[src/rtl/ifu_fetch_buf.sv]
// Instruction fetch unit with in-order response buffer feeding IDU0.
// Define IFU_EXIT_HALT_EN to stop fetching after an eBPF exit (opcode 0x95) is buffered.
module ifu_fetch_buf #(
    parameter int unsigned          FIFO_DEPTH = 4,
    parameter int unsigned          XLEN       = 64,
    parameter int unsigned          INSTR_LEN  = 64,
    parameter logic [XLEN-1:0]      RESET_PC   = '0
) (
    input  logic                    clk,
    input  logic                    rstn,
    output logic                    imem_req_valid,
    output logic [XLEN-1:0]         imem_req_addr,
    input  logic                    imem_req_ready,
    input  logic                    imem_rsp_valid,
    input  logic [INSTR_LEN-1:0]    imem_rsp_data,
    input  logic                    redirect_valid,
    input  logic [XLEN-1:0]         redirect_pc,
    input  logic                    pipe_stall,
    output logic [INSTR_LEN-1:0]    instr,
    output logic                    instr_valid,
    output logic [XLEN-1:0]         instr_tag
);

    localparam int unsigned AW = $clog2(FIFO_DEPTH);
    localparam int unsigned CW = AW + 1;

    typedef enum logic [1:0] {IDLE, FETCH, HALTED} state_t;

    state_t                 state;
    state_t                 state_next;
    logic [XLEN-1:0]        fetch_pc;
    logic [XLEN-1:0]        rsp_pc;
    logic [CW-1:0]          inflight;
    logic [CW-1:0]          discard;
    logic [CW-1:0]          fifo_count;
    logic [AW-1:0]          wr_ptr;
    logic [AW-1:0]          rd_ptr;
    logic [INSTR_LEN-1:0]   mem_data [FIFO_DEPTH];
    logic [XLEN-1:0]        mem_tag  [FIFO_DEPTH];
    logic                   credit_ok;
    logic                   req_fire;
    logic                   push;
    logic                   pop;
    logic                   exit_push;

    // Buffered entries plus outstanding requests must never exceed the buffer size.
    assign credit_ok = ({1'b0, fifo_count} + {1'b0, inflight}) < (CW + 1)'(FIFO_DEPTH);
    assign req_fire  = imem_req_valid & imem_req_ready;
    assign push      = imem_rsp_valid & ~redirect_valid & (discard == '0);
    assign pop       = instr_valid & ~pipe_stall;

`ifdef IFU_EXIT_HALT_EN
    assign exit_push = push & (state == FETCH) & (imem_rsp_data[7:0] == 8'h95);
`else
    assign exit_push = 1'b0;
`endif

    always_ff @(posedge clk or negedge rstn) begin
        if (!rstn) begin
            state <= IDLE;
        end else begin
            state <= state_next;
        end
    end

    always_comb begin
        state_next = state;
        unique case (state)
            IDLE:    state_next = FETCH;
            FETCH:   if (exit_push) state_next = HALTED;
            HALTED:  if (redirect_valid) state_next = FETCH;
            default: state_next = IDLE;
        endcase
    end

    always_comb begin
        imem_req_valid = (state == FETCH) & ~redirect_valid & credit_ok;
    end

    assign imem_req_addr = fetch_pc;
    assign instr_valid   = (fifo_count != '0);
    assign instr         = mem_data[rd_ptr];
    assign instr_tag     = mem_tag[rd_ptr];

    always_ff @(posedge clk or negedge rstn) begin
        if (!rstn) begin
            fetch_pc <= RESET_PC;
            rsp_pc   <= RESET_PC;
            inflight <= '0;
            discard  <= '0;
        end else begin
            if (redirect_valid) begin
                fetch_pc <= redirect_pc;
                rsp_pc   <= redirect_pc;
            end else begin
                if (req_fire) fetch_pc <= fetch_pc + XLEN'(8);
                if (push)     rsp_pc   <= rsp_pc + XLEN'(8);
            end
            inflight <= inflight + CW'(req_fire) - CW'(imem_rsp_valid);
            // Everything still outstanding after a redirect or exit belongs to the abandoned path.
            if (redirect_valid)
                discard <= inflight - CW'(imem_rsp_valid);
            else if (exit_push)
                discard <= inflight + CW'(req_fire) - CW'(1);
            else if (imem_rsp_valid && (discard != '0))
                discard <= discard - CW'(1);
        end
    end

    always_ff @(posedge clk or negedge rstn) begin
        if (!rstn) begin
            wr_ptr     <= '0;
            rd_ptr     <= '0;
            fifo_count <= '0;
            for (int unsigned i = 0; i < FIFO_DEPTH; i++) begin
                mem_data[i] <= '0;
                mem_tag[i]  <= '0;
            end
        end else if (redirect_valid) begin
            wr_ptr     <= '0;
            rd_ptr     <= '0;
            fifo_count <= '0;
        end else begin
            if (push) begin
                mem_data[wr_ptr] <= imem_rsp_data;
                mem_tag[wr_ptr]  <= rsp_pc;
                wr_ptr           <= wr_ptr + AW'(1);
            end
            if (pop) rd_ptr <= rd_ptr + AW'(1);
            fifo_count <= fifo_count + CW'(push) - CW'(pop);
        end
    end

endmodule

[config.mk]
export PLATFORM = asap7
export DESIGN_NAME = ifu_fetch_buf
export DESIGN_NICKNAME = d
export VERILOG_FILES = /design/src/rtl/ifu_fetch_buf.sv
export SDC_FILE = /design/constraint.sdc
export NUM_CORES = 1
export LEC_CHECK = 0
export BUFFER_PORTS_ARGS = -buffer_cell BUFx2_ASAP7_75t_R
export CORE_UTILIZATION = 51
export CORNER = BC
export DETAILED_ROUTE_END_ITERATION = 8
export GPL_ROUTABILITY_DRIVEN = 0
export PLACE_DENSITY = 0.7
export SKIP_CTS_REPAIR_TIMING = 1
export SLEW_MARGIN = 20
export SYNTH_ARGS = -nofsm -noshare
export SYNTH_HDL_FRONTEND = slang
export SYNTH_SLANG_ARGS = --single-unit
[constraint.sdc]
# times in ps, capacitances in fF
create_clock -name clk -period 470 [get_ports clk]
set_input_delay 0 -clock clk [delete_from_list [all_inputs] [get_ports clk]]
set_output_delay 0 -clock clk [all_outputs]
set_load 1 [all_outputs]
After elaboration in Yosys (flattened, before gate mapping) --
Index checks and enable logic that the tools add are counted.
Operators by class: bitwise gates (word level) 11, magnitude comparators 4, eq/ne operators 3, add/subtract/negate cells 11, multiplexer cells 23, reductions and logical operators 12
Operators with widths (count):
- 2-to-1 mux 64 bit | 9
- bitwise mux 256 bit | 2
- binary-select mux 64 bit (select 2 bit) | 2
- adder 64 x 4 -> 64 bit, second input constant | 2
- demux 64 bit (select 2 bit) | 1
- 2-to-1 mux 2 bit | 5
- 2-to-1 mux 3 bit | 3
- subtractor 3 x 1 -> 3 bit | 3
- nonzero test 2 bit | 4
- adder 3 x 1 -> 3 bit | 2
- bitwise AND 1 bit | 6
- greater-or-equal comparator 3 bit, second input constant | 2
- inverter 2 -> 3 bit | 2
- one-hot mux 2 bit (3 select lines) | 1
- nonzero test 3 bit | 2
- adder 2 x 1 -> 2 bit, second input constant | 2
- adder 3 x 3 -> 4 bit | 1
- < comparator 4 x 3 -> 1 bit, second input constant | 1
- AND reduction 2 bit | 2
- zero test 3 bit | 1
- < comparator 3 x 1 -> 1 bit, second input constant | 1
- inverter 1 bit | 3
- subtractor 3 x 1 -> 3 bit, second input constant | 1
- == test 2 x 1 -> 1 bit, second input constant | 1
- 4 further kinds | 5
Storage, ports and cells: input port bits 134, output and inout bits 194, bits in registers 655

Logic depth before layout (Yosys ltp) --
Gate-level depths: netlist of the first run.
word-level depth 6, gate-level depth with buffers 9, gate-level depth less buffers 8

Least setup slack after synthesis of the first run --
OpenSTA, ideal clock, no wires.
kind reg2reg, start register rsp_pc[21], end register rsp_pc[47], data required time 455.4 ps, arrival time 254.4 ps, stages on the path, launching flop included 8, setup time 14.6 ps, setup slack 200.9 ps, clock period less this slack 269.1 ps, cells stage by stage DFFASRHQNx1 BUFx3 OR4x1 OR5x1 OR4x1 OR5x1 XOR2x2 AO21x2
Between the ends: word-level cells in the longest chain between the ends 3
RTL lines:
- from (decl) | line 32 | logic [XLEN-1:0] rsp_pc;
- from (signal assigned) | line 94 | rsp_pc <= redirect_pc;
- from (signal assigned) | line 97 | if (push) rsp_pc <= rsp_pc + XLEN'(8);
- adder 64 x 4 -> 64 bit | line 97
- 2-to-1 mux 64 bit | line 97
- 2-to-1 mux 64 bit | line 92 | if (redirect_valid) begin
Every way passes these cells. The select of a mux whose other input is x is not followed. A chain may end at the register's enable or synchronous reset.

Final worst setup path of the first run --
start register rd_ptr[0], end output port instr_tag[50]
Between the ends: word-level cells in the longest chain between the ends 4
RTL lines:
- from (decl) | line 37 | logic [AW-1:0] rd_ptr;
- from (signal assigned) | line 129 | if (pop) rd_ptr <= rd_ptr + AW'(1);
- inverter 2 -> 3 bit (implied by the code) | line 83 | assign instr_tag = mem_tag[rd_ptr];
- binary-select mux 64 bit (select 2 bit) | line 83
- 2-to-1 mux 64 bit (implied by the code) (2 in a row) | line 83
- to (decl) | line 21 | output logic [XLEN-1:0] instr_tag
Every way passes these cells. The select of a mux whose other input is x is not followed.

==> impl_metrics.yaml, run 1 <==
run_status:
  status: "completed"
sta:
  timing.final.ws_setup_ps: 93.0
  max_freq_mhz: 2650
  finalCritPeriodShare: 0.802
  tightest_slew_ps: 290
  final_hold_viol_count: 0
  rsz0062_at_grt: "no"
  period_needed_ps: 377
  holdWs_ps: 3.60
  fin_skew_ps: 10.4
  slew_viol_final: 0
  setup_tns_ps: 0
  setup_violations: 0
  relSlewSlack: 0.0949
worst_setup_path:
  r2r_slack_ps: 133
  cp-start-kind: "flip-flop"
  r2r_cells: 7
  rr_startpoint: "imem_req_addr[3]"
  crit_arrival_ps: 377
  critPathRequiredTime_ps: 470
  regToRegEndpoint: "imem_req_addr[58]"
  crit_fanout: 61
  crit_type: "flip-flop to output pin"
  startpoint: "rd_ptr[0]"
  end_kind: "output pin"
placed_design:
  dp_slack_ps: 145
  port_buffers: 327
  detailed_place_hpwl_microns: 7490
  dpl.cell_count: 4637
global_routing:
  gr-total-overflow: 0
  grt_pass1_vias: 31168
  grt_pass1_wl_microns: 17400
  grt.total_usage: 0.119
  grt_max_degree: 136
worst_hold_path:
  hold_path_class: "input pin to flip-flop"
  hp-start: "redirect_pc[28]"
  whs_endpoint: "imem_req_addr[28]"
  hold_depth: 7
detailed_routing:
  drtAntennaViolNets: 0
  totalWireLength_microns: 12400
  dr.pass1.iters: 4
  wl_per_cell_microns: 2.25
  drc: 0
  vias: 39744
  drtIter0Drc: 931
  viasPerCell: 7.19
logic_synthesis:
  ys_seq_elements: 651
  yosys_warnings: 1
  ys.flop_type: "DFFASRHQNx1"
  synthArstFlopShare: 1.00
  ys_seq_area_frac: 0.487
  avgSynthCellArea_sq_um: 0.140
  syn_inst: 3611
  synth.distinct_cells: 36
  synth_area_sq_um: 506
floorplanning:
  start_util: 0.514
  die-area_sq_mm: 0.00112
  chipHeight_microns: 33.5
  core_area_sq_um: 984
  io_pins: 328
  fp.dieW_microns: 33.5
  rows: 116
finish:
  drive_gt1_frac: 0.372
  syn_to_final_growth_pct: 23.9
  final_nets: 5347
  fillers: 5055
  antenna_cells: 0
  final_cell_count_no_fill: 5528
  final_core_utilization: 0.637
job:
  cap_violations: 0
power:
  power_density_mw_per_mm2: 11700
  p_leak_nw: 338
  irDropWorstVdd_mv: 5.47
cts:
  cts.path.max_buffers: 3
  cts.sinks: 651
  insertion_delay_ps: 76
  clock-root-buffer: "BUFx8"
  cts-buffers-inserted: 36
  path_clk_slew_ps: 17
  h-tree-depth: 2
  cts_tree: "built"
-- flip-flops by register name (all words and copies together) (netlist names) --
signal and cells:
fifo_count 3, rd_ptr 2, wr_ptr 2, inflight 3, discard 3, imem_req_addr 62
mem_tag 256, rsp_pc 63, mem_data 256, state 1
-- metal layers --
layer,wire length (microns),vias to the layer above,global-route usage
M1,-,14522,-
M2,4310,21842,0.308
M3,6050,3131,0.230
M4,1810,245,0.0332
M5,250,4,0.0178
M6,2,0,0
M7,0,-,0
-- cells in the mapped netlist (28+ instances only) --
| library cell | instances | area [sq um] |
|---|---|---|
| OR2x2 | 30 | 2.62 |
| BUFx2 | 279 | 20.3 |
| NOR2x1 | 277 | 24.2 |
| OR4x1 | 73 | 7.45 |
| OA211x2 | 138 | 16.1 |
| AOI21x1 | 111 | 12.9 |
| OA21x2 | 180 | 18.4 |
| INVx1 | 370 | 16.2 |
| OR5x1 | 30 | 3.50 |
| AO21x1 | 617 | 54.0 |
| AND2x2 | 275 | 24.1 |
| OR3x1 | 70 | 6.12 |
| DFFASRHQNx1 | 651 | 247 |
| AO32x1 | 28 | 3.27 |
| NAND2x1 | 308 | 26.9 |
-- report_power, final --
group	total, W	internal, W	switching, W	leakage (nW)
combinational	0.00296	0.00160	0.00135	248
clock	0.00155	0.000788	0.000757	13.7
sequential	0.00285	0.00248	0.000372	76.9
-- kinds of logic after synthesis --
logic type | after synthesis | synth area share
xor gates and xnor gates | 40 | 0.0127
other | 1 | 0.0000864
DFF | 651 | 0.487
adders and majority gates | 2 | 0.000662
and+or+nand+nor | 1096 | 0.195
AOI/OAI and AO/OA | 1156 | 0.229
buffers and inverters | 665 | 0.0753
-- worst max-delay path, cell delays in order, from the launching register on --
cell	delay, ps
DFFASRHQNx1	117
BUFx6f	46
NAND2x1	30
OA211x2	23
AO21x1	15
BUFx2	16
-- through the flow --
step	total power (W)	area, sq um
global placement	0.00561	552
floorplan	0.00488	535
CTS	0.00715	567
global route	0.00760	627
finish	0.00735	627
detailed placement	0.00563	552
-- cell usage in the layout (no fill, tap or decap), types with 2 or more instances in the layout --
master / n
AND2x2: 275
AND3x1: 14
AND3x4: 4
AND4x1: 5
AND5x1: 2
AO21x1: 617
AO221x1: 19
AO222x2: 5
AO22x1: 19
AO32x1: 28
AOI211x1: 9
AOI21x1: 111
BUFx12: 3
BUFx16f: 33
BUFx2: 1163
BUFx24: 2
BUFx3: 26
BUFx6f: 24
BUFx8: 9
DFFASRHQNx1: 651
INVx1: 368
INVx2: 2
INVx3: 4
INVx8: 2
NAND2x1: 308
NOR2x1: 277
NOR3x1: 8
OA211x2: 138
OA21x2: 180
OAI21x1: 25
OAI22x1: 3
OR2x2: 30
OR3x1: 68
OR3x2: 2
OR4x1: 73
OR5x1: 30
TIEHIx1: 652
XNOR2x2: 23
XOR2x2: 16
-- worst max path at each step --
stage                    endpoint  slack, ps
floorplan              rsp_pc[47]        201
global placement       rsp_pc[47]        146
detailed placement     rsp_pc[47]        145
CTS                     instr[49]        118
global route        instr_tag[50]         90
finish              instr_tag[50]         93
-- cell type report --
| cell class | instances | area [sq um] | area share |
|---|---|---|---|
| Inverter | 370 | 16.2 | 0.0258 |
| Tie cell | 652 | 28.5 | 0.0455 |
| Tap cell | 291 | 8.49 | 0.0135 |
| Clock inverter | 10 | 1.31 | 0.00209 |
| Sequential cell | 651 | 247 | 0.393 |
| Timing Repair Buffer | 1207 | 91.2 | 0.145 |
| Multi-Input combinational cell | 2294 | 222 | 0.354 |
| Clock buffer | 53 | 13.1 | 0.0209 |
Power figures use the tool's default switching activity.
==> run 2, diff against run 1 <==
Clock period 470 ps to 390 ps, I/O delays scaled along.
==> impl_metrics.yaml, run 2 (synthesis results as in run 1) <==
detailed_routing:
  dr.pass1.iters: 4
  drtIter0Drc: 943
  vias: 40020
  drtAntennaViolNets: 0
  viasPerCell: 7.18
  totalWireLength_microns: 12600
  drc: 0
  wl_per_cell_microns: 2.26
floorplanning:
  die-area_sq_mm: 0.00112
  core_area_sq_um: 984
  io_pins: 328
  fp.dieW_microns: 33.5
  start_util: 0.514
  rows: 116
  chipHeight_microns: 33.5
sta:
  slew_viol_final: 0
  rsz0062_at_grt: "no"
  timing.final.ws_setup_ps: 46.1
  period_needed_ps: 344
  setup_tns_ps: 0
  max_freq_mhz: 2910
  fin_skew_ps: 9.30
  relSlewSlack: 0.196
  finalCritPeriodShare: 0.882
  tightest_slew_ps: 257
  setup_violations: 0
  final_hold_viol_count: 0
cts:
  cts-buffers-inserted: 36
  clock-root-buffer: "BUFx8"
  cts.path.max_buffers: 3
  path_clk_slew_ps: 15
  h-tree-depth: 2
  cts_tree: "built"
  cts.sinks: 651
  insertion_delay_ps: 77
finish:
  final_nets: 5394
  reg.largest.list: "mem_data (256), mem_tag (256), rsp_pc (63)"
  stdcell_area_sq_um: 631
  syn_to_final_growth_pct: 24.7
  final_common_cell: "BUFx2"
  final_cell_count_no_fill: 5577
  antenna_cells: 0
  drive_gt1_frac: 0.378
  fillers: 5025
  mostFrequentLayoutCells: "1190 x BUFx2, 652 x TIEHIx1, 651 x DFFASRHQNx1, 617 x AO21x1, 368 x INVx1"
job:
  cap_violations: 0
placed_design:
  detailed_place_hpwl_microns: 7700
  dpl.cell_count: 4656
  dpl_cell_area_sq_um: 554
  port_buffers: 327
  dp_slack_ps: 82.6
global_routing:
  grt_pass1_wl_microns: 17400
  grt_pass1_vias: 31177
  grt.total_usage: 0.120
  grt_max_degree: 142
  gr-total-overflow: 0
worst_hold_path:
  hold_path_class: "input pin to flip-flop"
  hold_depth: 8
run_status:
  status: "completed"
power:
  power_density_mw_per_mm2: 14100
  power.total_w: 0.00891
  irDropWorstVdd_mv: 5.93
  p_leak_nw: 341
worst_setup_path:
  cp-start-kind: "flip-flop"
  crit_type: "flip-flop to output pin"
  critPathRequiredTime_ps: 390
  r2r_cells: 7
  crit_arrival_ps: 344
  crit_fanout: 79
  end_kind: "output pin"
==> run 2: layout make-up <==
type                            count  area (sq um)  area share
Clock buffer                       55          13.6      0.0215
Clock inverter                     10          1.21     0.00192
Inverter                          370          16.2      0.0257
Multi-Input combinational cell   2294           222       0.351
Sequential cell                   651           247       0.391
Tap cell                          291          8.49      0.0134
Tie cell                          652          28.5      0.0452
Timing Repair Buffer             1254          94.8       0.150
==> run 2: critical path, cell delays in order (launching register included) <==
cell	delay [ps]
DFFASRHQNx1	85
BUFx6f	38
OA211x2	48
AO21x1	16
BUFx2	15
==> run 2: stage by stage <==
stage,hold slack [ps],utilization
floorplan,-16.9,-
global placement,15.7,0.563
detailed placement,15.5,0.563
CTS,-69.4,0.578
global route,-0.120,0.641
finish,2.30,0.641
==> run 2: path summary, 6_finish.rpt <==
check,start,end,slack (ps)
setup / recovery,rd_ptr[0],instr[46],46
hold / removal,redirect_pc[31],rsp_pc[31],2
setup reg to reg,imem_req_addr[6],imem_req_addr[58],55
hold reg to reg,mem_tag[174],mem_tag[174],40
max in group asynchronous,rstn,mem_tag[159],150
min in group asynchronous,rstn,mem_data[240],5
==> run 2: where the power goes <==
group	switching [W]	internal [W]	total [W]
Sequential	0.000443	0.00298	0.00343
Clock	0.000914	0.000985	0.00190
Combinational	0.00165	0.00193	0.00358
==> run 2: metal layers <==
metal	vias to the layer above	GRT usage	wire length [microns]
M7	-	0	0
M6	0	0	0
M5	2	0.0174	242
M4	250	0.0315	1720
M3	3038	0.235	6200
M2	22111	0.310	4420
M1	14619	-	-
==> run 3, diff against run 2 <==
Settings changed: CORE_MARGIN set to 2, CORE_UTILIZATION 51 to 45, GPL_TIMING_DRIVEN set to 0, PLACE_DENSITY 0.7 to 0.63.
==> impl_metrics.yaml, run 3 (synthesis results as in run 1) <==
run_status:
  status: "completed"
global_routing:
  grt.total_usage: 0.116
  grt_pass1_wl_microns: 20300
  grt_pass1_vias: 32763
  grt_max_degree: 104
  gr-total-overflow: 0
worst_setup_path:
  critPathRequiredTime_ps: 450
  cp-start-kind: "flip-flop"
  end_kind: "flip-flop"
  crit_arrival_ps: 379
  crit_fanout: 6
  crit_type: "flip-flop to flip-flop"
floorplanning:
  chipHeight_microns: 37.5
  io_pins: 328
  die-area_sq_mm: 0.00141
  start_util: 0.455
  core_area_sq_mm: 0.00111
  fp.dieW_microns: 37.5
  rows: 123
placed_design:
  dp_slack_ps: 90.6
  dpl.cell_count: 4903
  port_buffers: 325
  dpl_cell_area_sq_um: 570
  detailed_place_hpwl_microns: 10500
detailed_routing:
  vias: 42465
  totalWireLength_microns: 15100
  drtAntennaViolNets: 0
  wl_per_cell_microns: 2.56
  drtIter0Drc: 899
  dr.pass1.iters: 4
  drc: 0
  viasPerCell: 7.20
sta:
  relSlewSlack: 0.229
  max_freq_mhz: 3140
  tightest_slew_ps: 247
  finalCritPeriodShare: 0.817
  slew_viol_final: 0
  timing.final.ws_setup_ps: 71.4
  rsz0062_at_grt: "no"
  final_hold_viol_count: 0
  fin_skew_ps: 8.65
  setup_violations: 0
  period_needed_ps: 319
finish:
  mostFrequentLayoutCells: "1537 x BUFx2, 652 x TIEHIx1, 651 x DFFASRHQNx1, 617 x AO21x1, 370 x INVx1"
  final_cell_count_no_fill: 5898
  syn_to_final_growth_pct: 29.0
  stdcell_area_sq_um: 653
  final_common_cell: "BUFx2"
  antenna_cells: 0
  drive_gt1_frac: 0.410
  final_nets: 5701
  final_core_utilization: 0.588
  reg.largest.list: "mem_data (256), mem_tag (256), rsp_pc (63)"
worst_hold_path:
  hold_path_class: "input pin to flip-flop"
power:
  irDropWorstVdd_mv: 6.00
  power.total_w: 0.00918
  p_leak_nw: 357
  power_density_mw_per_mm2: 14000
cts:
  cts_tree: "built"
  h-tree-depth: 2
  insertion_delay_ps: 77
  cts.path.max_buffers: 3
  path_clk_slew_ps: 15
  cts-buffers-inserted: 37
  clock-root-buffer: "BUFx8"
  cts.sinks: 651
job:
  cap_violations: 0
==> run 3: cell types whose count changed in the layout (fill, tap and decap cells not counted), moves of 3 or more <==
cell / change
INVx5: -3
BUFx3: -25
BUFx2: +347
AND3x1: +4
AND3x4: -4
BUFx6f: -32
BUFx16f: +9
INVx4: +3
==> run 3: final cells by class <==
cell class / count / area, sq um
inverter: 370 / 16.2
multi-input combinational: 2294 / 221
timing repair buffer: 1265 / 94.4
tie: 652 / 28.5
buffer: 295 / 21.9
fill: 6078 / 459
clock inverter: 10 / 0.846
tap: 308 / 8.98
sequential: 651 / 247
clock buffer: 53 / 14.3
==> run 3: final timing paths <==
check / endpoint / slack [ps] / depth (start not counted) / start
max: rsp_pc[47] / 71 / 7 / rsp_pc[22]
min: mem_data[91] / 3 / 7 / imem_rsp_data[27]
max reg2reg: rsp_pc[47] / 71 / 7 / rsp_pc[22]
min reg2reg: mem_tag[125] / 40 / 1 / mem_tag[125]
max in group asynchronous: imem_req_addr[17] / 139 / 11 / rstn
min in group asynchronous: mem_data[213] / 8 / 7 / rstn
==> run 3: metrics by stage <==
stage | TNS [ps] | hold WS (ps)
floorplan | 0 | -16.9
global placement | -291584 | 16.7
detailed placement | 0 | 5.90
CTS | 0 | -78.4
global route | 0 | 0.0433
finish | 0 | 2.92
==> run 3: power breakdown <==
group	total (W)	leakage, nW	internal (W)	switching (W)
Clock	0.00196	14.7	0.00104	0.000918
Sequential	0.00336	76.9	0.00299	0.000377
Combinational	0.00385	265	0.00200	0.00185
==> run 3: metal layers <==
metal | vias to the layer above | routed length [microns] | track usage
M7 | - | 0 | 0
M4 | 270 | 2030 | 0.0424
M6 | 0 | 0 | 0
M5 | 0 | 347 | 0.0179
M1 | 15229 | - | -
M2 | 23730 | 5260 | 0.273
M3 | 3236 | 7470 | 0.236
==> run 3: critical path: stages (launching register included) <==
cell and delay (ps):
DFFASRHQNx1 59, OR4x1 39, OR5x1 48, OR4x1 42, OR5x1 52, XOR2x2 32
AO21x2 15, BUFx2 12
